Note: the PDK is modified. The flow below ran on ASAP7 with modified .lib files, in which the cells' delays, pin capacitances and power were randomly rescaled. The results are therefore not those of the original ASAP7. The other PDK files (.lef, .gds, wire RC) are unchanged.

<file path="src/rtl/uart_pkg.sv">
// rtl/uart_pkg.sv - shared serializer state encoding and UART defaults
package uart_pkg;

  localparam int DEFAULT_CYCLES_PER_BIT = 104;
  localparam int BITS_PER_BYTE          = 8;
  localparam int BYTES_PER_WORD         = 4;

  typedef enum logic [1:0] {
    IDLE  = 2'd0,
    START = 2'd1,
    DATA  = 2'd2,
    STOP  = 2'd3
  } tx_state_e;

endpackage

</file>
<file path="src/rtl/word_fifo.sv">
// rtl/word_fifo.sv - power-of-two word FIFO with registered count and show-ahead read
module word_fifo #(
  parameter int WIDTH = 32,
  parameter int DEPTH = 4
) (
  input  logic                     clk,
  input  logic                     rst_n,
  input  logic                     push,
  input  logic [WIDTH-1:0]         push_data,
  input  logic                     pop,
  output logic [WIDTH-1:0]         pop_data,
  output logic                     full,
  output logic                     empty,
  output logic [$clog2(DEPTH):0]   count
);

  localparam int PTR_W = $clog2(DEPTH);
  localparam int CNT_W = PTR_W + 1;

  logic [WIDTH-1:0] mem_q [DEPTH];
  logic [PTR_W-1:0] wr_ptr_q;
  logic [PTR_W-1:0] rd_ptr_q;
  logic [CNT_W-1:0] count_q;
  logic             do_push;
  logic             do_pop;

  assign full     = (count_q == CNT_W'(DEPTH));
  assign empty    = (count_q == '0);
  assign count    = count_q;
  assign pop_data = mem_q[rd_ptr_q];
  assign do_push  = push & ~full;
  assign do_pop   = pop & ~empty;

  // Pointers wrap naturally because DEPTH is a power of two.
  always_ff @(posedge clk or negedge rst_n) begin
    if (!rst_n) begin
      wr_ptr_q <= '0;
      rd_ptr_q <= '0;
      count_q  <= '0;
    end else begin
      if (do_push) begin
        wr_ptr_q <= wr_ptr_q + 1'b1;
      end
      if (do_pop) begin
        rd_ptr_q <= rd_ptr_q + 1'b1;
      end
      if (do_push && !do_pop) begin
        count_q <= count_q + 1'b1;
      end else if (!do_push && do_pop) begin
        count_q <= count_q - 1'b1;
      end
    end
  end

  always_ff @(posedge clk) begin
    if (do_push) begin
      mem_q[wr_ptr_q] <= push_data;
    end
  end

endmodule

</file>
<file path="src/rtl/word_uart_tx.sv">
// rtl/word_uart_tx.sv - buffered 32-bit word to 8N1 UART transmitter, MSB byte first
module word_uart_tx
  import uart_pkg::*;
#(
  parameter int CYCLES_PER_BIT = DEFAULT_CYCLES_PER_BIT,
  parameter int FIFO_DEPTH     = 4
) (
  input  logic        clk,
  input  logic        rst_n,
  input  logic [31:0] word_in,
  input  logic        word_valid,
  output logic        word_ready,
  output logic        tx_out,
  output logic        busy,
  output logic        word_sent
);

  localparam int                CNT_W    = $clog2(CYCLES_PER_BIT);
  localparam logic [CNT_W-1:0]  CNT_LAST = CNT_W'(CYCLES_PER_BIT - 1);
  localparam logic [2:0]        BIT_LAST = 3'(BITS_PER_BYTE - 1);
  localparam logic [1:0]        BYTE_LAST = 2'(BYTES_PER_WORD - 1);

  tx_state_e                   state_q;
  logic [CNT_W-1:0]            cnt_q;
  logic [2:0]                  bit_q;
  logic [1:0]                  byte_q;
  logic [31:0]                 word_q;
  logic                        tx_q;
  logic                        busy_q;
  logic                        sent_q;
  logic                        en_q;

  logic                        fifo_push;
  logic                        fifo_pop;
  logic                        fifo_full;
  logic                        fifo_empty;
  logic [31:0]                 fifo_dout;
  logic [$clog2(FIFO_DEPTH):0] fifo_count;

  logic                        bit_end;
  logic                        word_end;
  logic [7:0]                  cur_byte;
  logic                        line_d;

  word_fifo #(
    .WIDTH (32),
    .DEPTH (FIFO_DEPTH)
  ) u_fifo (
    .clk       (clk),
    .rst_n     (rst_n),
    .push      (fifo_push),
    .push_data (word_in),
    .pop       (fifo_pop),
    .pop_data  (fifo_dout),
    .full      (fifo_full),
    .empty     (fifo_empty),
    .count     (fifo_count)
  );

  // en_q keeps ready low through reset and the first edge after release.
  assign word_ready = en_q & ~fifo_full;
  assign fifo_push  = word_valid & word_ready;

  assign bit_end  = (cnt_q == CNT_LAST);
  assign word_end = (state_q == STOP) && bit_end && (byte_q == BYTE_LAST);
  assign fifo_pop = ~fifo_empty & ((state_q == IDLE) | word_end);
  assign cur_byte = word_q[31:24];

  always_comb begin
    line_d = 1'b1;
    case (state_q)
      START:   line_d = 1'b0;
      DATA:    line_d = cur_byte[bit_q];
      default: line_d = 1'b1;
    endcase
  end

  assign tx_out    = tx_q;
  assign busy      = busy_q;
  assign word_sent = sent_q;

  // Line, busy and word_sent all trail the state by one cycle, so frame
  // timing on the pins stays exact and word_sent lines up with the stop bit.
  always_ff @(posedge clk or negedge rst_n) begin
    if (!rst_n) begin
      state_q <= IDLE;
      cnt_q   <= '0;
      bit_q   <= '0;
      byte_q  <= '0;
      word_q  <= '0;
      tx_q    <= 1'b1;
      busy_q  <= 1'b0;
      sent_q  <= 1'b0;
      en_q    <= 1'b0;
    end else begin
      en_q   <= 1'b1;
      tx_q   <= line_d;
      busy_q <= (state_q != IDLE) || (fifo_count != '0);
      sent_q <= word_end;

      case (state_q)
        IDLE: begin
          cnt_q  <= '0;
          bit_q  <= '0;
          byte_q <= '0;
          if (!fifo_empty) begin
            state_q <= START;
            word_q  <= fifo_dout;
          end
        end

        START: begin
          if (bit_end) begin
            state_q <= DATA;
            cnt_q   <= '0;
            bit_q   <= '0;
          end else begin
            cnt_q <= cnt_q + 1'b1;
          end
        end

        DATA: begin
          if (bit_end) begin
            cnt_q <= '0;
            if (bit_q == BIT_LAST) begin
              state_q <= STOP;
              bit_q   <= '0;
            end else begin
              bit_q <= bit_q + 1'b1;
            end
          end else begin
            cnt_q <= cnt_q + 1'b1;
          end
        end

        STOP: begin
          if (bit_end) begin
            cnt_q <= '0;
            bit_q <= '0;
            if (byte_q == BYTE_LAST) begin
              byte_q <= '0;
              if (!fifo_empty) begin
                state_q <= START;
                word_q  <= fifo_dout;
              end else begin
                state_q <= IDLE;
              end
            end else begin
              state_q <= START;
              byte_q  <= byte_q + 1'b1;
              word_q  <= {word_q[23:0], 8'h00};
            end
          end else begin
            cnt_q <= cnt_q + 1'b1;
          end
        end

        default: begin
          state_q <= IDLE;
          cnt_q   <= '0;
        end
      endcase
    end
  end

endmodule

</file>
<file path="config.mk">
export PLATFORM = asap7
export DESIGN_NAME = word_uart_tx
export DESIGN_NICKNAME = d
export VERILOG_FILES = /design/src/rtl/uart_pkg.sv /design/src/rtl/word_fifo.sv /design/src/rtl/word_uart_tx.sv
export SDC_FILE = /design/constraint.sdc
export NUM_CORES = 1
export LEC_CHECK = 0
export BUFFER_PORTS_ARGS = -buffer_cell BUFx2_ASAP7_75t_R
export CORE_ASPECT_RATIO = 1.2
export CORE_MARGIN = 1
export CORE_UTILIZATION = 25
export CORNER = TC
export CTS_CLUSTER_DIAMETER = 8
export DETAILED_ROUTE_END_ITERATION = 8
export PLACE_DENSITY = 0.44
export RECOVER_POWER = 25
export SYNTH_ARGS = -nofsm -noshare
export SYNTH_HDL_FRONTEND = slang
export SYNTH_SLANG_ARGS = --single-unit
export TC_NLDM_LIB_FILES = /design/modified/asap7sc7p5t_AO_RVT_TT_nldm_211120.lib /design/modified/asap7sc7p5t_INVBUF_RVT_TT_nldm_220122.lib /design/modified/asap7sc7p5t_OA_RVT_TT_nldm_211120.lib /design/modified/asap7sc7p5t_SIMPLE_RVT_TT_nldm_211120.lib /design/modified/asap7sc7p5t_SEQ_RVT_TT_nldm_220123.lib
</file>
<file path="constraint.sdc">
# times in ps, capacitances in fF
create_clock -name clk -period 496 [get_ports clk]
set_input_delay 24.8 -clock clk [delete_from_list [all_inputs] [get_ports clk]]
set_output_delay 24.8 -clock clk [all_outputs]
set_load 2 [all_outputs]
</file>
<file path="asap7_excerpts/config.mk">
# From asap7/config.mk (excerpt)
# A value set with ?= is a default, which the design's own settings replace.
export DONT_USE_CELLS          = *x1p*_ASAP7* *xp*_ASAP7*
export DONT_USE_CELLS          += SDF* ICG*
export IO_PLACER_H             ?= M4
export IO_PLACER_V             ?= M5
export PLACE_DENSITY ?= 0.60
export MIN_ROUTING_LAYER       ?= M2
export MIN_CLK_ROUTING_LAYER   ?= M4
export MAX_ROUTING_LAYER       ?= M7
</file>
<file path="asap7_excerpts/tech.lef">
# From asap7/lef/asap7_tech_1x_201209.lef (excerpt)
LAYER M1
  TYPE ROUTING ;
  DIRECTION VERTICAL ;
  PITCH 0.036 ;
  WIDTH 0.018 ;
END M1
LAYER M2
  TYPE ROUTING ;
  DIRECTION HORIZONTAL ;
  WIDTH 0.018 ;
  PITCH 0.045 0.036 ;
END M2
LAYER M3
  TYPE ROUTING ;
  DIRECTION VERTICAL ;
  PITCH 0.036 ;
  WIDTH 0.018 ;
END M3
LAYER M4
  TYPE ROUTING ;
  DIRECTION HORIZONTAL ;
  PITCH 0.048 ;
  WIDTH 0.024 ;
END M4
LAYER M5
  TYPE ROUTING ;
  DIRECTION VERTICAL ;
  PITCH 0.048 ;
  WIDTH 0.024 ;
END M5
LAYER M6
  TYPE ROUTING ;
  DIRECTION HORIZONTAL ;
  PITCH 0.064 ;
  WIDTH 0.032 ;
END M6
LAYER M7
  TYPE ROUTING ;
  DIRECTION VERTICAL ;
  PITCH 0.064 ;
  WIDTH 0.032 ;
  TYPE ROUTING ;
  DIRECTION VERTICAL ;
END M7
# From asap7/lef/asap7sc7p5t_28_R_1x_220121a.lef (excerpt)
SITE asap7sc7p5t
  CLASS CORE ;
  SIZE 0.054 BY 0.270 ;
END asap7sc7p5t
</file>
<file path="asap7_excerpts/setRC.tcl">
# From asap7/setRC.tcl (excerpt)
# Resistance in kohm and capacitance in fF, per um of wire. Final timing uses extracted values instead.
set_layer_rc -layer M2 -resistance 4.62311E-02 -capacitance 1.84542E-01
set_layer_rc -layer M3 -resistance 3.63251E-02 -capacitance 1.53955E-01
set_layer_rc -layer M4 -resistance 2.03083E-02 -capacitance 1.89434E-01
set_layer_rc -layer M5 -resistance 1.93005E-02 -capacitance 1.71593E-01
set_layer_rc -layer M6 -resistance 1.18619E-02 -capacitance 1.76146E-01
set_layer_rc -layer M7 -resistance 1.25311E-02 -capacitance 1.47030E-01
set_wire_rc -signal -resistance 3.23151E-02 -capacitance 1.73323E-01
set_wire_rc -clock -resistance 5.13971E-02 -capacitance 1.44549E-01
</file>
<file path="asap7_excerpts/modified/cells.lib">
/* Modified .lib (not the original ASAP7 values) */
/* An excerpt, not the whole library; the values are the modified ones that the flow read. Cells:
   for some kinds of gate, the type with the most total area after synthesis (run 1). Some cells of
   the worst setup path after synthesis (run 1) are included. Delay tables are given for some arcs
   of that path, cut to the rows and columns near its slews and loads. Of an arc's conditions, only
   those that set its delay on the path are kept. Further tables are examples, with their first few
   index points only. Units and nominal conditions, the same in each file, are given once. Other
   cells, attributes and tables are omitted. */
/* /design/modified/asap7sc7p5t_AO_RVT_TT_nldm_211120.lib (modified) */
library (asap7sc7p5t_AO_RVT_TT_nldm_211120) {
  delay_model : table_lookup;
  capacitive_load_unit (1,ff);
  leakage_power_unit : "1pW";
  time_unit : "1ps";
  voltage_unit : "1V";
  nom_voltage : 0.7;
  lu_table_template (delay_template_7x7_x1) {
    variable_1 : input_net_transition;
    variable_2 : total_output_net_capacitance;
  }
  cell (AO21x1_ASAP7_75t_R) {
    area : 0.08748;
    leakage_power () {
      value : 71.5865;
    }
    pin (Y) {
      direction : output;
      function : "(A1 * A2) + (B)";
    }
    pin (A1) {
      direction : input;
      capacitance : 0.683911;
    }
    pin (A2) {
      direction : input;
      capacitance : 0.701125;
    }
    pin (B) {
      direction : input;
      capacitance : 0.702007;
    }
  }
  cell (AOI21x1_ASAP7_75t_R) {
    area : 0.11664;
    pin (Y) {
      direction : output;
      function : "(!A1 * !B) + (!A2 * !B)";
      timing () {
        related_pin : "B";
        timing_sense : negative_unate;
        timing_type : combinational;
        when : "(A1 * !A2)";
        cell_rise (delay_template_7x7_x1) {
          index_1 ("10, 20");
          index_2 ("0.36, 0.72");
          values ( \
            "8.24376, 9.40328", \
            "10.4617, 11.9045" \
          );
        }
      }
    }
    pin (A1) {
      direction : input;
      capacitance : 1.3684;
    }
    pin (A2) {
      direction : input;
      capacitance : 1.18485;
    }
    pin (B) {
      direction : input;
      capacitance : 1.39528;
    }
  }
}
/* /design/modified/asap7sc7p5t_INVBUF_RVT_TT_nldm_220122.lib (modified) */
library (asap7sc7p5t_INVBUF_RVT_TT_nldm_211120) {
  lu_table_template (delay_template_7x7_x1) {
    variable_1 : input_net_transition;
    variable_2 : total_output_net_capacitance;
  }
  cell (BUFx2_ASAP7_75t_R) {
    area : 0.0729;
    leakage_power () {
      value : 90.0412;
    }
    pin (Y) {
      direction : output;
      function : "A";
    }
    pin (A) {
      direction : input;
      capacitance : 0.667849;
    }
  }
  cell (BUFx6f_ASAP7_75t_R) {
    area : 0.1458;
    pin (Y) {
      direction : output;
      function : "A";
      timing () {
        related_pin : "A";
        timing_sense : positive_unate;
        timing_type : combinational;
        cell_fall (delay_template_7x7_x1) {
          index_1 ("10, 20");
          index_2 ("5.76, 11.52, 23.04");
          values ( \
            "15.3509, 18.2518, 23.4273", \
            "18.0788, 20.98, 26.1432" \
          );
        }
      }
    }
    pin (A) {
      direction : input;
      capacitance : 1.50359;
    }
  }
  cell (INVx1_ASAP7_75t_R) {
    area : 0.04374;
    leakage_power () {
      value : 26.091;
    }
    pin (Y) {
      direction : output;
      function : "!A";
      timing () {
        related_pin : "A";
        timing_sense : negative_unate;
        timing_type : combinational;
        cell_rise (delay_template_7x7_x1) {
          index_1 ("5, 10");
          index_2 ("0.72, 1.44, 2.88");
          values ( \
            "4.835, 6.88887, 10.9028", \
            "6.08955, 8.13113, 12.119" \
          );
        }
      }
    }
    pin (A) {
      direction : input;
      capacitance : 0.799707;
    }
  }
}
/* /design/modified/asap7sc7p5t_OA_RVT_TT_nldm_211120.lib (modified) */
library (asap7sc7p5t_OA_RVT_TT_nldm_211120) {
  lu_table_template (delay_template_7x7_x1) {
    variable_1 : input_net_transition;
    variable_2 : total_output_net_capacitance;
  }
  power_lut_template (power_template_7x7_x1) {
    variable_1 : input_transition_time;
    variable_2 : total_output_net_capacitance;
  }
  cell (OA21x2_ASAP7_75t_R) {
    area : 0.10206;
    leakage_power () {
      value : 152.927;
    }
    pin (Y) {
      direction : output;
      function : "(A1 * B) + (A2 * B)";
      timing () {
        related_pin : "A1";
        timing_sense : positive_unate;
        timing_type : combinational;
        cell_fall (delay_template_7x7_x1) {
          index_1 ("5, 10, 20");
          index_2 ("1.44, 2.88, 5.76, 11.52");
          values ( \
            "23.8591, 27.3456, 33.0815, 43.1277", \
            "25.1168, 28.5936, 34.3381, 44.4101", \
            "27.6404, 31.1131, 36.8611, 46.9376" \
          );
        }
      }
      internal_power () {
        related_pin : "B";
        when : "(!A1 * A2)";
        rise_power (power_template_7x7_x1) {
          index_1 ("5, 10, 20");
          index_2 ("1.44, 2.88, 5.76");
          values ( \
            "0.176781, 0.185324, 0.193991", \
            "0.173012, 0.181298, 0.190186", \
            "0.168753, 0.172589, 0.182243" \
          );
        }
      }
    }
    pin (A1) {
      direction : input;
      capacitance : 0.560231;
    }
    pin (A2) {
      direction : input;
      capacitance : 0.59074;
    }
    pin (B) {
      direction : input;
      capacitance : 0.578381;
    }
  }
}
/* /design/modified/asap7sc7p5t_SIMPLE_RVT_TT_nldm_211120.lib (modified) */
library (asap7sc7p5t_SIMPLE_RVT_TT_nldm_211120) {
  lu_table_template (delay_template_7x7_x1) {
    variable_1 : input_net_transition;
    variable_2 : total_output_net_capacitance;
  }
  power_lut_template (power_template_7x7_x1) {
    variable_1 : input_transition_time;
    variable_2 : total_output_net_capacitance;
  }
  cell (AND2x2_ASAP7_75t_R) {
    area : 0.08748;
    leakage_power () {
      value : 116.833;
    }
    pin (Y) {
      direction : output;
      function : "(A * B)";
      timing () {
        related_pin : "A";
        timing_sense : positive_unate;
        timing_type : combinational;
        cell_rise (delay_template_7x7_x1) {
          index_1 ("5, 10");
          index_2 ("1.44, 2.88, 5.76");
          values ( \
            "14.7162, 17.4298, 22.1446", \
            "15.6335, 18.339, 23.0719" \
          );
        }
      }
    }
    pin (A) {
      direction : input;
      capacitance : 0.420494;
    }
    pin (B) {
      direction : input;
      capacitance : 0.4579;
    }
  }
  cell (NAND2x1_ASAP7_75t_R) {
    area : 0.08748;
    leakage_power () {
      value : 35.5818;
    }
    pin (Y) {
      direction : output;
      function : "(!A) + (!B)";
      timing () {
        related_pin : "A";
        timing_sense : negative_unate;
        timing_type : combinational;
        cell_rise (delay_template_7x7_x1) {
          index_1 ("5, 10, 20");
          index_2 ("0.72, 1.44, 2.88");
          values ( \
            "8.61299, 11.0733, 15.8719", \
            "10.0368, 12.5778, 17.3604", \
            "13.0731, 15.5662, 20.4081" \
          );
        }
      }
      internal_power () {
        related_pin : "B";
        rise_power (power_template_7x7_x1) {
          index_1 ("5, 10");
          index_2 ("0.72, 1.44, 2.88");
          values ( \
            "0.151238, 0.157254, 0.162127", \
            "0.145288, 0.150002, 0.155454" \
          );
        }
      }
    }
    pin (A) {
      direction : input;
      capacitance : 0.980281;
    }
    pin (B) {
      direction : input;
      capacitance : 0.980428;
    }
  }
  cell (NOR2x1_ASAP7_75t_R) {
    area : 0.08748;
    leakage_power () {
      value : 66.4709;
    }
    pin (Y) {
      direction : output;
      function : "(!A * !B)";
      timing () {
        related_pin : "A";
        timing_sense : negative_unate;
        timing_type : combinational;
        cell_rise (delay_template_7x7_x1) {
          index_1 ("5, 10");
          index_2 ("0.72, 1.44, 2.88");
          values ( \
            "9.8759, 12.8614, 18.7428", \
            "11.4759, 14.4849, 20.3969" \
          );
        }
      }
    }
    pin (A) {
      direction : input;
      capacitance : 1.30177;
    }
    pin (B) {
      direction : input;
      capacitance : 1.32233;
    }
  }
  cell (OR2x2_ASAP7_75t_R) {
    area : 0.08748;
    leakage_power () {
      value : 99.1228;
    }
    pin (Y) {
      direction : output;
      function : "(A) + (B)";
    }
    pin (A) {
      direction : input;
      capacitance : 0.481381;
    }
    pin (B) {
      direction : input;
      capacitance : 0.494726;
    }
  }
  cell (OR5x1_ASAP7_75t_R) {
    area : 0.11664;
    pin (Y) {
      direction : output;
      function : "(A) + (B) + (C) + (D) + (E)";
      timing () {
        related_pin : "E";
        timing_sense : positive_unate;
        timing_type : combinational;
        cell_fall (delay_template_7x7_x1) {
          index_1 ("20, 40");
          index_2 ("0.72, 1.44");
          values ( \
            "44.0575, 48.1762", \
            "46.9973, 51.1285" \
          );
        }
      }
    }
    pin (A) {
      direction : input;
      capacitance : 0.490828;
    }
    pin (B) {
      direction : input;
      capacitance : 0.446184;
    }
    pin (C) {
      direction : input;
      capacitance : 0.444606;
    }
    pin (D) {
      direction : input;
      capacitance : 0.445204;
    }
    pin (E) {
      direction : input;
      capacitance : 0.480647;
    }
  }
  cell (TIEHIx1_ASAP7_75t_R) {
    area : 0.04374;
    leakage_power () {
      value : 0.36827;
    }
    pin (H) {
      direction : output;
      function : "1";
    }
  }
  cell (XNOR2x2_ASAP7_75t_R) {
    area : 0.16038;
    leakage_power () {
      value : 179.768;
    }
    pin (Y) {
      direction : output;
      function : "(A * B) + (!A * !B)";
      timing () {
        related_pin : "A";
        timing_sense : positive_unate;
        timing_type : combinational;
        when : "B";
        cell_rise (delay_template_7x7_x1) {
          index_1 ("5, 10");
          index_2 ("1.44, 2.88");
          values ( \
            "19.2159, 22.4589", \
            "20.2291, 23.4716" \
          );
        }
      }
    }
    pin (A) {
      direction : input;
      capacitance : 1.0991;
    }
    pin (B) {
      direction : input;
      capacitance : 1.06259;
    }
  }
}
/* /design/modified/asap7sc7p5t_SEQ_RVT_TT_nldm_220123.lib (modified) */
library (asap7sc7p5t_SEQ_RVT_TT_nldm_220123) {
  lu_table_template (delay_template_7x7) {
    variable_1 : input_net_transition;
    variable_2 : total_output_net_capacitance;
  }
  power_lut_template (passive_power_template_7x1) {
    variable_1 : input_transition_time;
  }
  cell (DFFASRHQNx1_ASAP7_75t_R) {
    area : 0.37908;
    pin (QN) {
      direction : output;
      function : "IQN";
      timing () {
        related_pin : "CLK";
        timing_sense : non_unate;
        timing_type : rising_edge;
        cell_fall (delay_template_7x7) {
          index_1 ("5, 10, 20");
          index_2 ("2.88, 5.76");
          values ( \
            "53.7729, 64.5162", \
            "55.1563, 65.8996", \
            "57.845, 68.5902" \
          );
        }
      }
    }
    pin (CLK) {
      direction : input;
      capacitance : 0.560108;
    }
    pin (D) {
      direction : input;
      capacitance : 0.679632;
    }
    pin (RESETN) {
      direction : input;
      capacitance : 0.895146;
    }
    pin (SETN) {
      direction : input;
      capacitance : 1.30613;
    }
    ff (IQN,IQNN) {
      clear : "!SETN";
      clocked_on : "CLK";
      next_state : "!D";
      preset : "!RESETN";
    }
  }
  cell (DFFHQNx1_ASAP7_75t_R) {
    area : 0.2916;
    leakage_power () {
      value : 119.463;
    }
    pin (QN) {
      direction : output;
      function : "IQN";
    }
    pin (CLK) {
      direction : input;
      capacitance : 0.574431;
      internal_power () {
        when : "(!D * !QN)";
        fall_power (passive_power_template_7x1) {
          index_1 ("5, 10");
          values ( \
            "0.734511, 0.730118" \
          );
        }
      }
    }
    pin (D) {
      direction : input;
      capacitance : 0.676175;
    }
    ff (IQN,IQNN) {
      clocked_on : "CLK";
      next_state : "!D";
    }
  }
}
</file>
The following results are with the modified .lib, not the original.
# == The excerpt's cells in the synthesized netlist (run 1) ==
# synth_cells_by_type
cell,count,total_area_um2
DFFHQNx1,128,37.325
DFFASRHQNx1,57,21.608
OA21x2,121,12.349
NAND2x1,135,11.810
NOR2x1,88,7.698
AO21x1,78,6.823
AOI21x1,45,5.249
BUFx2,61,4.447
INVx1,87,3.805
AND2x2,14,1.225
XNOR2x2,6,0.962
OR2x2,10,0.875
BUFx6f,3,0.437
OR5x1,1,0.117
TIEHIx1,1,0.044
types not in the excerpt (19),122,14.434
total,957,129.208

# == Worst setup path after synthesis (run 1), arc by arc ==
# Ideal clock, no wire load.
# synth_path_start
path_kind,register to register
launch_clk_at_ps,0.0
# synth_path_arcs
cell,pins,edges,in_slew_ps,load_fF,cell_delay_ps,out_arrival_ps
DFFASRHQNx1,CLK to QN,rise to fall,0.0,3.12,53.3,53.3
OR3x2,A to Y,fall to fall,31.7,4.30,43.1,96.4
OR5x1,E to Y,fall to fall,22.2,0.79,44.8,141.1
BUFx3,A to Y,fall to fall,15.2,5.81,20.2,161.4
OA21x2,A1 to Y,fall to fall,13.6,4.01,31.8,193.1
BUFx6f,A to Y,fall to fall,19.9,7.92,19.1,212.2
BUFx6f,A to Y,fall to fall,10.6,5.98,15.6,227.9
OA21x2,A1 to Y,fall to fall,8.9,1.39,24.7,252.6
AOI21x1,B to Y,fall to rise,11.2,0.68,9.6,262.2
# synth_capture
arrival_time_ps,262.2
t_required_ps,479.4
setup_slack_ps,217.3

The following results are with the modified .lib, not the original.
==> impl_metrics.ini, run 1 <==
[clocking]
cts_hold_buf = 81
numCtsBuffers = 17
ctsHtreeMaxLevel = 4
clock_latency_ps = 69
cts_tree = done
cts_root_buf = BUFx8
clk_path_buf_depth = 2
clock_sinks = 185
post_cts_resized = 0
cts.clk_slew.worst_paths_ps = 14
post-cts-setup-buffers = 0

[routing]
dr_total_vias = 8248
drtIter0Drc = 161
viasPerCell = 6.37
routedWlPerCell_um = 1.96
wl_m4_um = 81
firstDrtPassIters = 3
drc = 0
m3_wirelength_mm = 1.26
antenna_left = 0
m2_length_mm = 1.13
finalWirelength_mm = 2.53

[logic_synthesis]
synthAdderAreaFrac = 0
avgSynthCellArea_um2 = 0.135
async_flop_share = 0.308
synthCells = 957
synth_compound_area_frac = 0.273
synth_warnings = 1
ys_types = 34
synthFlopType = DFFHQNx1
synth_comb_area_leader = compound AO/OA/AOI/OAI gates
synth.ff_latch_count = 185
synthXorXnorAreaFrac = 0.00993
synth_area_um2 = 129
synth-seq-area-share = 0.456
synth-simple-area-share = 0.188

[run_status]
status = completed

[pwr]
irDropWorstVdd_uv = 3810
cellLeakagePower_nw = 78.1
power_density_nw_per_um2 = 14500
total_power_mw = 2.15

[placement]
port_buffers = 38
place_ws_ps = 141
gp_congestion = 0.521
dp.cells = 1183
place_hpwl_mm = 1.58

[layout]
syn_to_final_growth_pct = 14.8
instances_no_fill = 1294
final_nets = 1136
final_common_cell = NAND2x1
seq_area_um2 = 58.9
multi_input_area_um2 = 60.9
antenna_cells = 0
fillers = 2335
drive_gt1_frac = 0.345
final_cell_mix = NAND2x1, DFFHQNx1, BUFx2

[sta]
finalWorstSetupSlack_ps = 131
post-route-min-period_ps = 365
worst_pin_slew_ps = 190
report.final.slew_viol_count = 0
tns_ps = 0
slew_headroom = 0.408
fin_crit_sh = 0.736
hold_viol_final = 0
finClkSkew_ps = 8.40
rsz0062_at_grt = false
setup_viol = 0
max_freq_mhz = 2740

[floorplanning]
core_area_um2 = 508
die_y_um = 26.9
rows = 91
die_area_um2 = 612
pin_count = 39
die_w_um = 22.8
initial_core_util = 0.254

[flow_run]
max_cap_violations = 0

[worst_setup_path]
startpoint_type = flip-flop
crit_required_ps = 552
cp-end-kind = flip-flop
worst-path-max-fanout = 29
arrival_ps = 421
crit_type = reg -> reg

[hold_path]
hold_class = in -> reg

[global_routing]
groute.usage.overall = 0.0522
grt_pass1_wl_mm = 4.02
grt-ovfl-total = 0
grt_pass1_vias = 7696
grt_max_degree = 78
-- synth_stat cells, drive strengths merged, types with 4 or more instances --
cell type / n / area (um^2)
BUF: 67 / 5.50
OA21: 121 / 12.3
OR4: 4 / 0.408
INV: 87 / 3.81
OAI21: 15 / 1.75
AO21: 78 / 6.82
XNOR2: 6 / 0.962
OR2: 11 / 1.05
OA211: 61 / 7.12
AO32: 5 / 0.583
OR3: 11 / 0.977
AOI21: 45 / 5.25
AND2: 14 / 1.22
NAND2: 135 / 11.8
DFFASRHQN: 57 / 21.6
NOR2: 89 / 7.84
DFFHQN: 128 / 37.3
AND3: 8 / 0.700
-- metal layers --
metal	share of wire	global-route usage
M2	0.45	0.122
M3	0.50	0.105
M4	0.032	0.0105
M5	0.023	0.0165
M6	0	0
M7	0	0
-- path summary, 6_finish.rpt --
path	from	end	slack, ps	cells after the start
setup / recovery	cnt_q[0]	word_q[30]	131	7
hold / removal	word_in[16]	u_fifo.mem_q[2][16]	2	4
setup reg to reg	cnt_q[0]	word_q[30]	131	7
hold reg to reg	word_q[0]	word_q[0]	51	1
max in group asynchronous	rst_n	word_q[30]	424	4
min in group asynchronous	rst_n	u_fifo.wr_ptr_q[0]	11	4
-- metrics by stage --
stage	util	cell area, um^2	hold slack (ps)
after floorplan	-	132	3.47
after global placement	0.268	136	41.8
after detailed placement	0.268	136	42.1
after CTS	0.292	148	0.0168
after global routing	0.292	148	0.637
final	0.292	148	2.27
-- cell families (layout without fill, tap and decap cells) --
family,Yosys count,count (layout)
AO/OA/AOI/OAI,334,334
XOR/XNOR,8,8
buffers and inverters,154,252
flip-flops,185,185
other,1,58
AND/OR/NAND/NOR,275,275
-- critical path, stage by stage (launching register included) --
cell and delay [ps]:
DFFASRHQNx1 57, OR3x2 45, OR5x1 69, OA21x2 33, BUFx3 28, NOR2x2 58
BUFx6f 36, AOI21x1 12
-- sequential cells by signal, indices dropped and copies added, names as in the netlist --
register	count
byte_q	2
state_q	2
u_fifo.mem_q	128
word_q	32
cnt_q	7
busy	1
word_sent	1
bit_q	3
en_q	1
u_fifo.wr_ptr_q	2
u_fifo.count	3
tx_out	1
u_fifo.rd_ptr_q	2
-- report_power, final --
part | total, mW | internal, mW | leakage [nW] | switching, mW
clock | 0.488 | 0.275 | 6.31 | 0.212
combinational | 0.619 | 0.328 | 51.1 | 0.291
sequential | 1.04 | 0.908 | 20.7 | 0.136
-- cell type report --
class | instances | area share
inverters | 87 | 0.0257
multi-input cells | 617 | 0.411
repair buffers | 135 | 0.0698
clock inverters | 7 | 0.00383
well taps | 182 | 0.0358
tie cells | 58 | 0.0171
flip-flops and latches | 185 | 0.397
clock buffers | 23 | 0.0397
No activity file was read; power rests on OpenSTA's default activity.
==> inputs of run 2 (changes only) <==
- ABC_AREA: not set -> 1
- PLACE_DENSITY: 0.44 -> 0.46
- clock period: 496 -> 308 ps (I/O delays scaled with it)
The following results are with the modified .lib, not the original.
==> run 2 against run 1 <==
Die area rose by 0.65%. Synthesized cell count decreased by 4.6%. Combinational power grew 56%. Via count rose by 0.80%. Non-clock buffer count up 71. Worst setup slack worse by 92 ps. Utilization is 0.71 points higher. Power increased by 69%. Sequential share of layout area down 1.6 points. Synthesized area rose by 0.72%. Critical path type unchanged. Critical endpoint is now u_fifo.mem_q[0][26]. Largest cell class unchanged. Largest power group unchanged. Highest routed layer unchanged.
==> impl_metrics.ini, run 2 <==
[run_status]
status = completed

[sta]
worst_pin_slew_ps = 129
post-route-min-period_ps = 269
max_freq_mhz = 3720
finClkSkew_ps = 7.47
slew_headroom = 0.597
finalWorstSetupSlack_ps = 39.0
fin_crit_sh = 0.873
rsz0062_at_grt = false
report.final.slew_viol_count = 0
tns_ps = 0
hold_viol_final = 0
setup_viol = 0

[logic_synthesis]
synth.most_common_cell = NOR2x1
yosysTopAreaCellShare = 0.287
ys_top_cells_by_area = DFFHQNx1, DFFASRHQNx1, NOR2x1
synth-seq-area-share = 0.453
synth.ff_latch_count = 185
ys_top_cells_by_count = NOR2x1, DFFHQNx1, NAND2x1
synth_area_um2 = 130
synthCells = 913
synthFlopType = DFFHQNx1
yosys.area.top_type = DFFHQNx1
synth_warnings = 1
avgSynthCellArea_um2 = 0.143
ys_types = 37
async_flop_share = 0.308

[worst_setup_path]
crit_required_ps = 368
worst-path-max-fanout = 22
reg2reg_from = u_fifo.count[0]
worstRegToRegCells = 9
cp-end-kind = flip-flop
arrival_ps = 329
startpoint_type = flip-flop
crit_type = reg -> reg
reg2reg_to = u_fifo.mem_q[0][26]
r2r_setup_slack_ps = 39

[layout]
top_register = u_fifo.mem_q
syn_to_final_growth_pct = 18.7
largest_register_ffs = 128
fillers = 2389
reg.largest.list = u_fifo.mem_q: 128 flops, word_q: 32 flops, cnt_q: 7 flops
antenna_cells = 0
final_common_cell = BUFx2
final_cell_mix = BUFx2, NOR2x1, DFFHQNx1
drive_gt1_frac = 0.321
final_nets = 1169
fin_util = 0.299

[clocking]
numCtsBuffers = 17
post_cts_resized = 0
ctsHtreeMaxLevel = 4
cts_root_buf = BUFx8
post-cts-setup-buffers = 0
clock_latency_ps = 68
cts.clk_slew.worst_paths_ps = 12
cts_tree = done
clk_path_buf_depth = 2
clock_sinks = 185

[global_routing]
groute.usage.overall = 0.0529
grt_pass1_vias = 7912
grt_max_degree = 51
grt-ovfl-total = 0
grt_use_m4 = 0.0112
grt_pass1_wl_mm = 4.15
grt_use_m3 = 0.109
grt-busiest-layer = M2
m2_usage = 0.122

[routing]
drtIter0Drc = 121
drc = 0
finalWirelength_mm = 2.62
m2_length_mm = 1.15
routedWlPerCell_um = 1.97
dr_total_vias = 8314
viasPerCell = 6.25
firstDrtPassIters = 4
antenna_left = 0
m3_wirelength_mm = 1.31
wl_m4_um = 103

[pwr]
power_density_nw_per_um2 = 23600
cellLeakagePower_nw = 78.3
total_power_mw = 3.64
irDropWorstVdd_uv = 6690

[floorplanning]
core_area_um2 = 516
initial_core_util = 0.252
die_y_um = 27.0
pin_count = 39
rows = 92
die_w_um = 22.8
die_area_um2 = 616

[placement]
place_hpwl_mm = 1.73
port_buffers = 38
gp_congestion = 0.526
place_ws_ps = 58.0

[hold_path]
hold_class = in -> async

[flow_run]
max_cap_violations = 0
==> run 2: stage by stage <==
step	hold WS [ps]	area, um^2	instances
2_1_floorplan	-5.93	133	970
3_3_place_gp	39.8	136	1163
3_5_place_dp	39.7	136	1163
4_1_cts	3.05	155	1331
5_1_grt	5.14	154	1331
6_report	8.11	154	1331
==> run 2: layout make-up <==
cell class | instances | area (um^2) | area share
Multi-Input combinational cell | 606 | 60.2 | 0.390
Clock inverter | 10 | 1.57 | 0.0102
Sequential cell | 185 | 58.9 | 0.382
Tap cell | 184 | 5.37 | 0.0347
Tie cell | 58 | 2.54 | 0.0164
Timing Repair Buffer | 206 | 16.2 | 0.105
Clock buffer | 22 | 6.88 | 0.0446
Inverter | 60 | 2.73 | 0.0177
==> run 2: per-layer routing <==
| metal | share of wire | vias up |
|---|---|---|
| M1 | - | 3424 |
| M2 | 0.44 | 4635 |
| M3 | 0.50 | 219 |
| M4 | 0.039 | 36 |
| M5 | 0.018 | 0 |
| M6 | 0 | 0 |
| M7 | 0 | - |
==> run 2: logic make-up after synthesis <==
group / count (synthesis) / synth area share
buffers and inverters: 121 / 0.0840
other: 1 / 0.000336
xor gates and xnor gates: 5 / 0.00616
DFF: 185 / 0.453
and+or+nand+nor: 311 / 0.220
AOI/OAI and AO/OA: 290 / 0.237
==> run 2: worst max-delay path by stage <==
| stage | startpoint | end | depth (start not counted) |
|---|---|---|---|
| floorplan | state_q[0] | word_q[13] | 8 |
| global placement | u_fifo.count[0] | u_fifo.mem_q[2][16] | 8 |
| detailed placement | state_q[0] | word_q[18] | 8 |
| CTS | u_fifo.count[0] | u_fifo.mem_q[0][26] | 9 |
| global route | u_fifo.count[0] | u_fifo.mem_q[0][27] | 9 |
| finish | u_fifo.count[0] | u_fifo.mem_q[0][26] | 9 |
==> run 2: worst max-delay path, stage by stage, from the launching register on <==
cell and delay [ps]:
DFFASRHQNx1 63, NAND2x2 20, INVx3 9, AOI21x1 14, AND2x4 19, AND3x4 32
BUFx3 34, NOR2x1 14, AO21x1 19, BUFx2 14
==> run 2: what timing repair did <==
| item | CTS | global route |
|---|---|---|
| hold buffers | 136 | 0 |
| hold endpoints to repair | 159 | 0 |
| setup endpoints to repair | 0 | 0 |
==> run 2: power breakdown <==
part,switching (mW),internal (mW)
Sequential,0.261,1.49
Combinational,0.459,0.508
Clock,0.381,0.538
==> inputs of run 3 (changes only) <==
- CELL_PAD_IN_SITES_DETAIL_PLACEMENT: not set -> 0
- CELL_PAD_IN_SITES_GLOBAL_PLACEMENT: not set -> 1
- PLACE_DENSITY: 0.46 -> 0.52
The following results are with the modified .lib, not the original.
==> run 3 against run 2 <==
Register-to-register slack barely moved. Non-clock buffer count is 3 lower. Worst setup slack about the same.
==> impl_metrics.ini, run 3 (same netlist as run 2, synthesis figures left out) <==
[routing]
drtIter0Drc = 98
viasPerCell = 6.27
finalWirelength_mm = 2.68
drc = 0
firstDrtPassIters = 4
routedWlPerCell_um = 2.02
dr_total_vias = 8325
antenna_left = 0

[global_routing]
groute.usage.overall = 0.0545
grt_pass1_vias = 8017
grt_pass1_wl_mm = 4.24
grt-ovfl-total = 0
grt_max_degree = 51

[worst_setup_path]
reg2reg_from = u_fifo.count[0]
r2r_setup_slack_ps = 39
arrival_ps = 330
crit_type = reg -> reg
cp-end-kind = flip-flop
worstRegToRegCells = 9
reg2reg_to = u_fifo.mem_q[2][15]
worst-path-max-fanout = 23
startpoint_type = flip-flop
crit_required_ps = 369

[sta]
worst_pin_slew_ps = 141
post-route-min-period_ps = 269
finClkSkew_ps = 8.75
report.final.slew_viol_count = 0
holdWs_ps = 2.44
finalWorstSetupSlack_ps = 39.0
max_freq_mhz = 3720
slew_headroom = 0.560
tns_ps = 0
fin_crit_sh = 0.873
setup_viol = 0
hold_viol_final = 0
rsz0062_at_grt = false

[layout]
syn_to_final_growth_pct = 17.9
final_nets = 1166
final_common_cell = BUFx2
reg.largest.list = u_fifo.mem_q: 128 flops, word_q: 32 flops, cnt_q: 7 flops
fillers = 2441
drive_gt1_frac = 0.318
final_cell_area_um2 = 153
largest_register_ffs = 128
antenna_cells = 0
final_cell_mix = BUFx2, NOR2x1, DFFHQNx1
top_register = u_fifo.mem_q

[clocking]
post-cts-setup-buffers = 0
clock_latency_ps = 69
cts_tree = done
cts.clk_slew.worst_paths_ps = 13
clock_sinks = 185
clk_path_buf_depth = 2
ctsHtreeMaxLevel = 4
cts_root_buf = BUFx8
numCtsBuffers = 17

[placement]
place_hpwl_mm = 1.76
gp_congestion = 0.520
placed_area_um2 = 136
place_ws_ps = 57.4
port_buffers = 38

[run_status]
status = completed

[pwr]
cellLeakagePower_nw = 77.3
irDropWorstVdd_uv = 5870
power_density_nw_per_um2 = 23300

[floorplanning]
pin_count = 39
rows = 92
die_area_um2 = 616
core_area_um2 = 516
die_w_um = 22.8
die_y_um = 27.0
initial_core_util = 0.252

[flow_run]
max_cap_violations = 0

[hold_path]
hold_class = in -> async
-- run 3: cell types whose count changed in the layout (fill, tap and decap cells not counted), sizes merged --
cell / delta
BUF: -5
INV: +2
-- run 3: worst max path at each step --
stage	endpoint	startpoint	cells after the start	slack [ps]
after floorplan	word_q[13]	state_q[0]	8	76
after global placement	u_fifo.mem_q[3][12]	u_fifo.count[0]	8	60
after detailed placement	u_fifo.mem_q[3][10]	u_fifo.count[0]	8	57
after CTS	u_fifo.mem_q[2][15]	u_fifo.count[0]	9	40
after global routing	u_fifo.mem_q[2][18]	u_fifo.count[0]	9	30
final	u_fifo.mem_q[2][15]	u_fifo.count[0]	9	39
-- run 3: area by class of cell --
| cell class | instances | area [um^2] | share of cell area |
|---|---|---|---|
| repair buffers | 203 | 16.0 | 0.105 |
| tie cells | 58 | 2.54 | 0.0165 |
| well taps | 184 | 5.37 | 0.0350 |
| clock inverters | 12 | 1.75 | 0.0114 |
| multi-input cells | 606 | 60.1 | 0.392 |
| flip-flops and latches | 185 | 58.9 | 0.384 |
| inverters | 60 | 2.73 | 0.0178 |
| clock buffers | 20 | 6.02 | 0.0392 |
-- run 3: routing by layer --
layer  GRT usage  wire length (um)  vias to the layer above
M7             0                 0                        -
M4        0.0106                68                       36
M6             0                 0                        0
M5        0.0152                53                        0
M3         0.114              1380                      184
M1             -                 -                     3419
M2         0.124              1180                     4686
-- run 3: power breakdown --
part	internal, mW	switching (mW)	total [mW]
clock network	0.473	0.383	0.856
logic	0.508	0.461	0.969
registers	1.49	0.262	1.75
total	2.47	1.11	3.58
-- run 3: metrics by stage --
stage	util	total power, mW	cells
floorplan	-	2.58	970
global route	0.297	3.68	1328
detailed placement	0.263	2.64	1161
finish	0.297	3.58	1328
global placement	0.263	2.64	1161
CTS	0.298	3.60	1328
-- run 3: repair_timing --
| item | in CTS | in global routing |
|---|---|---|
| setup endpoints to repair | 0 | 0 |
| hold buffers | 135 | 0 |
| gates resized for setup | 0 | 0 |
| endpoints found under the hold margin | 163 | 0 |
-- run 3: worst max-delay path, stage by stage, from the launching register on --
cell and delay [ps]:
DFFASRHQNx1 63, NAND2x2 20, INVx3 9, AOI21x1 14, AND2x4 19, AND3x4 38
BUFx3 35, NOR2x1 14, AO21x1 19, BUFx2 14
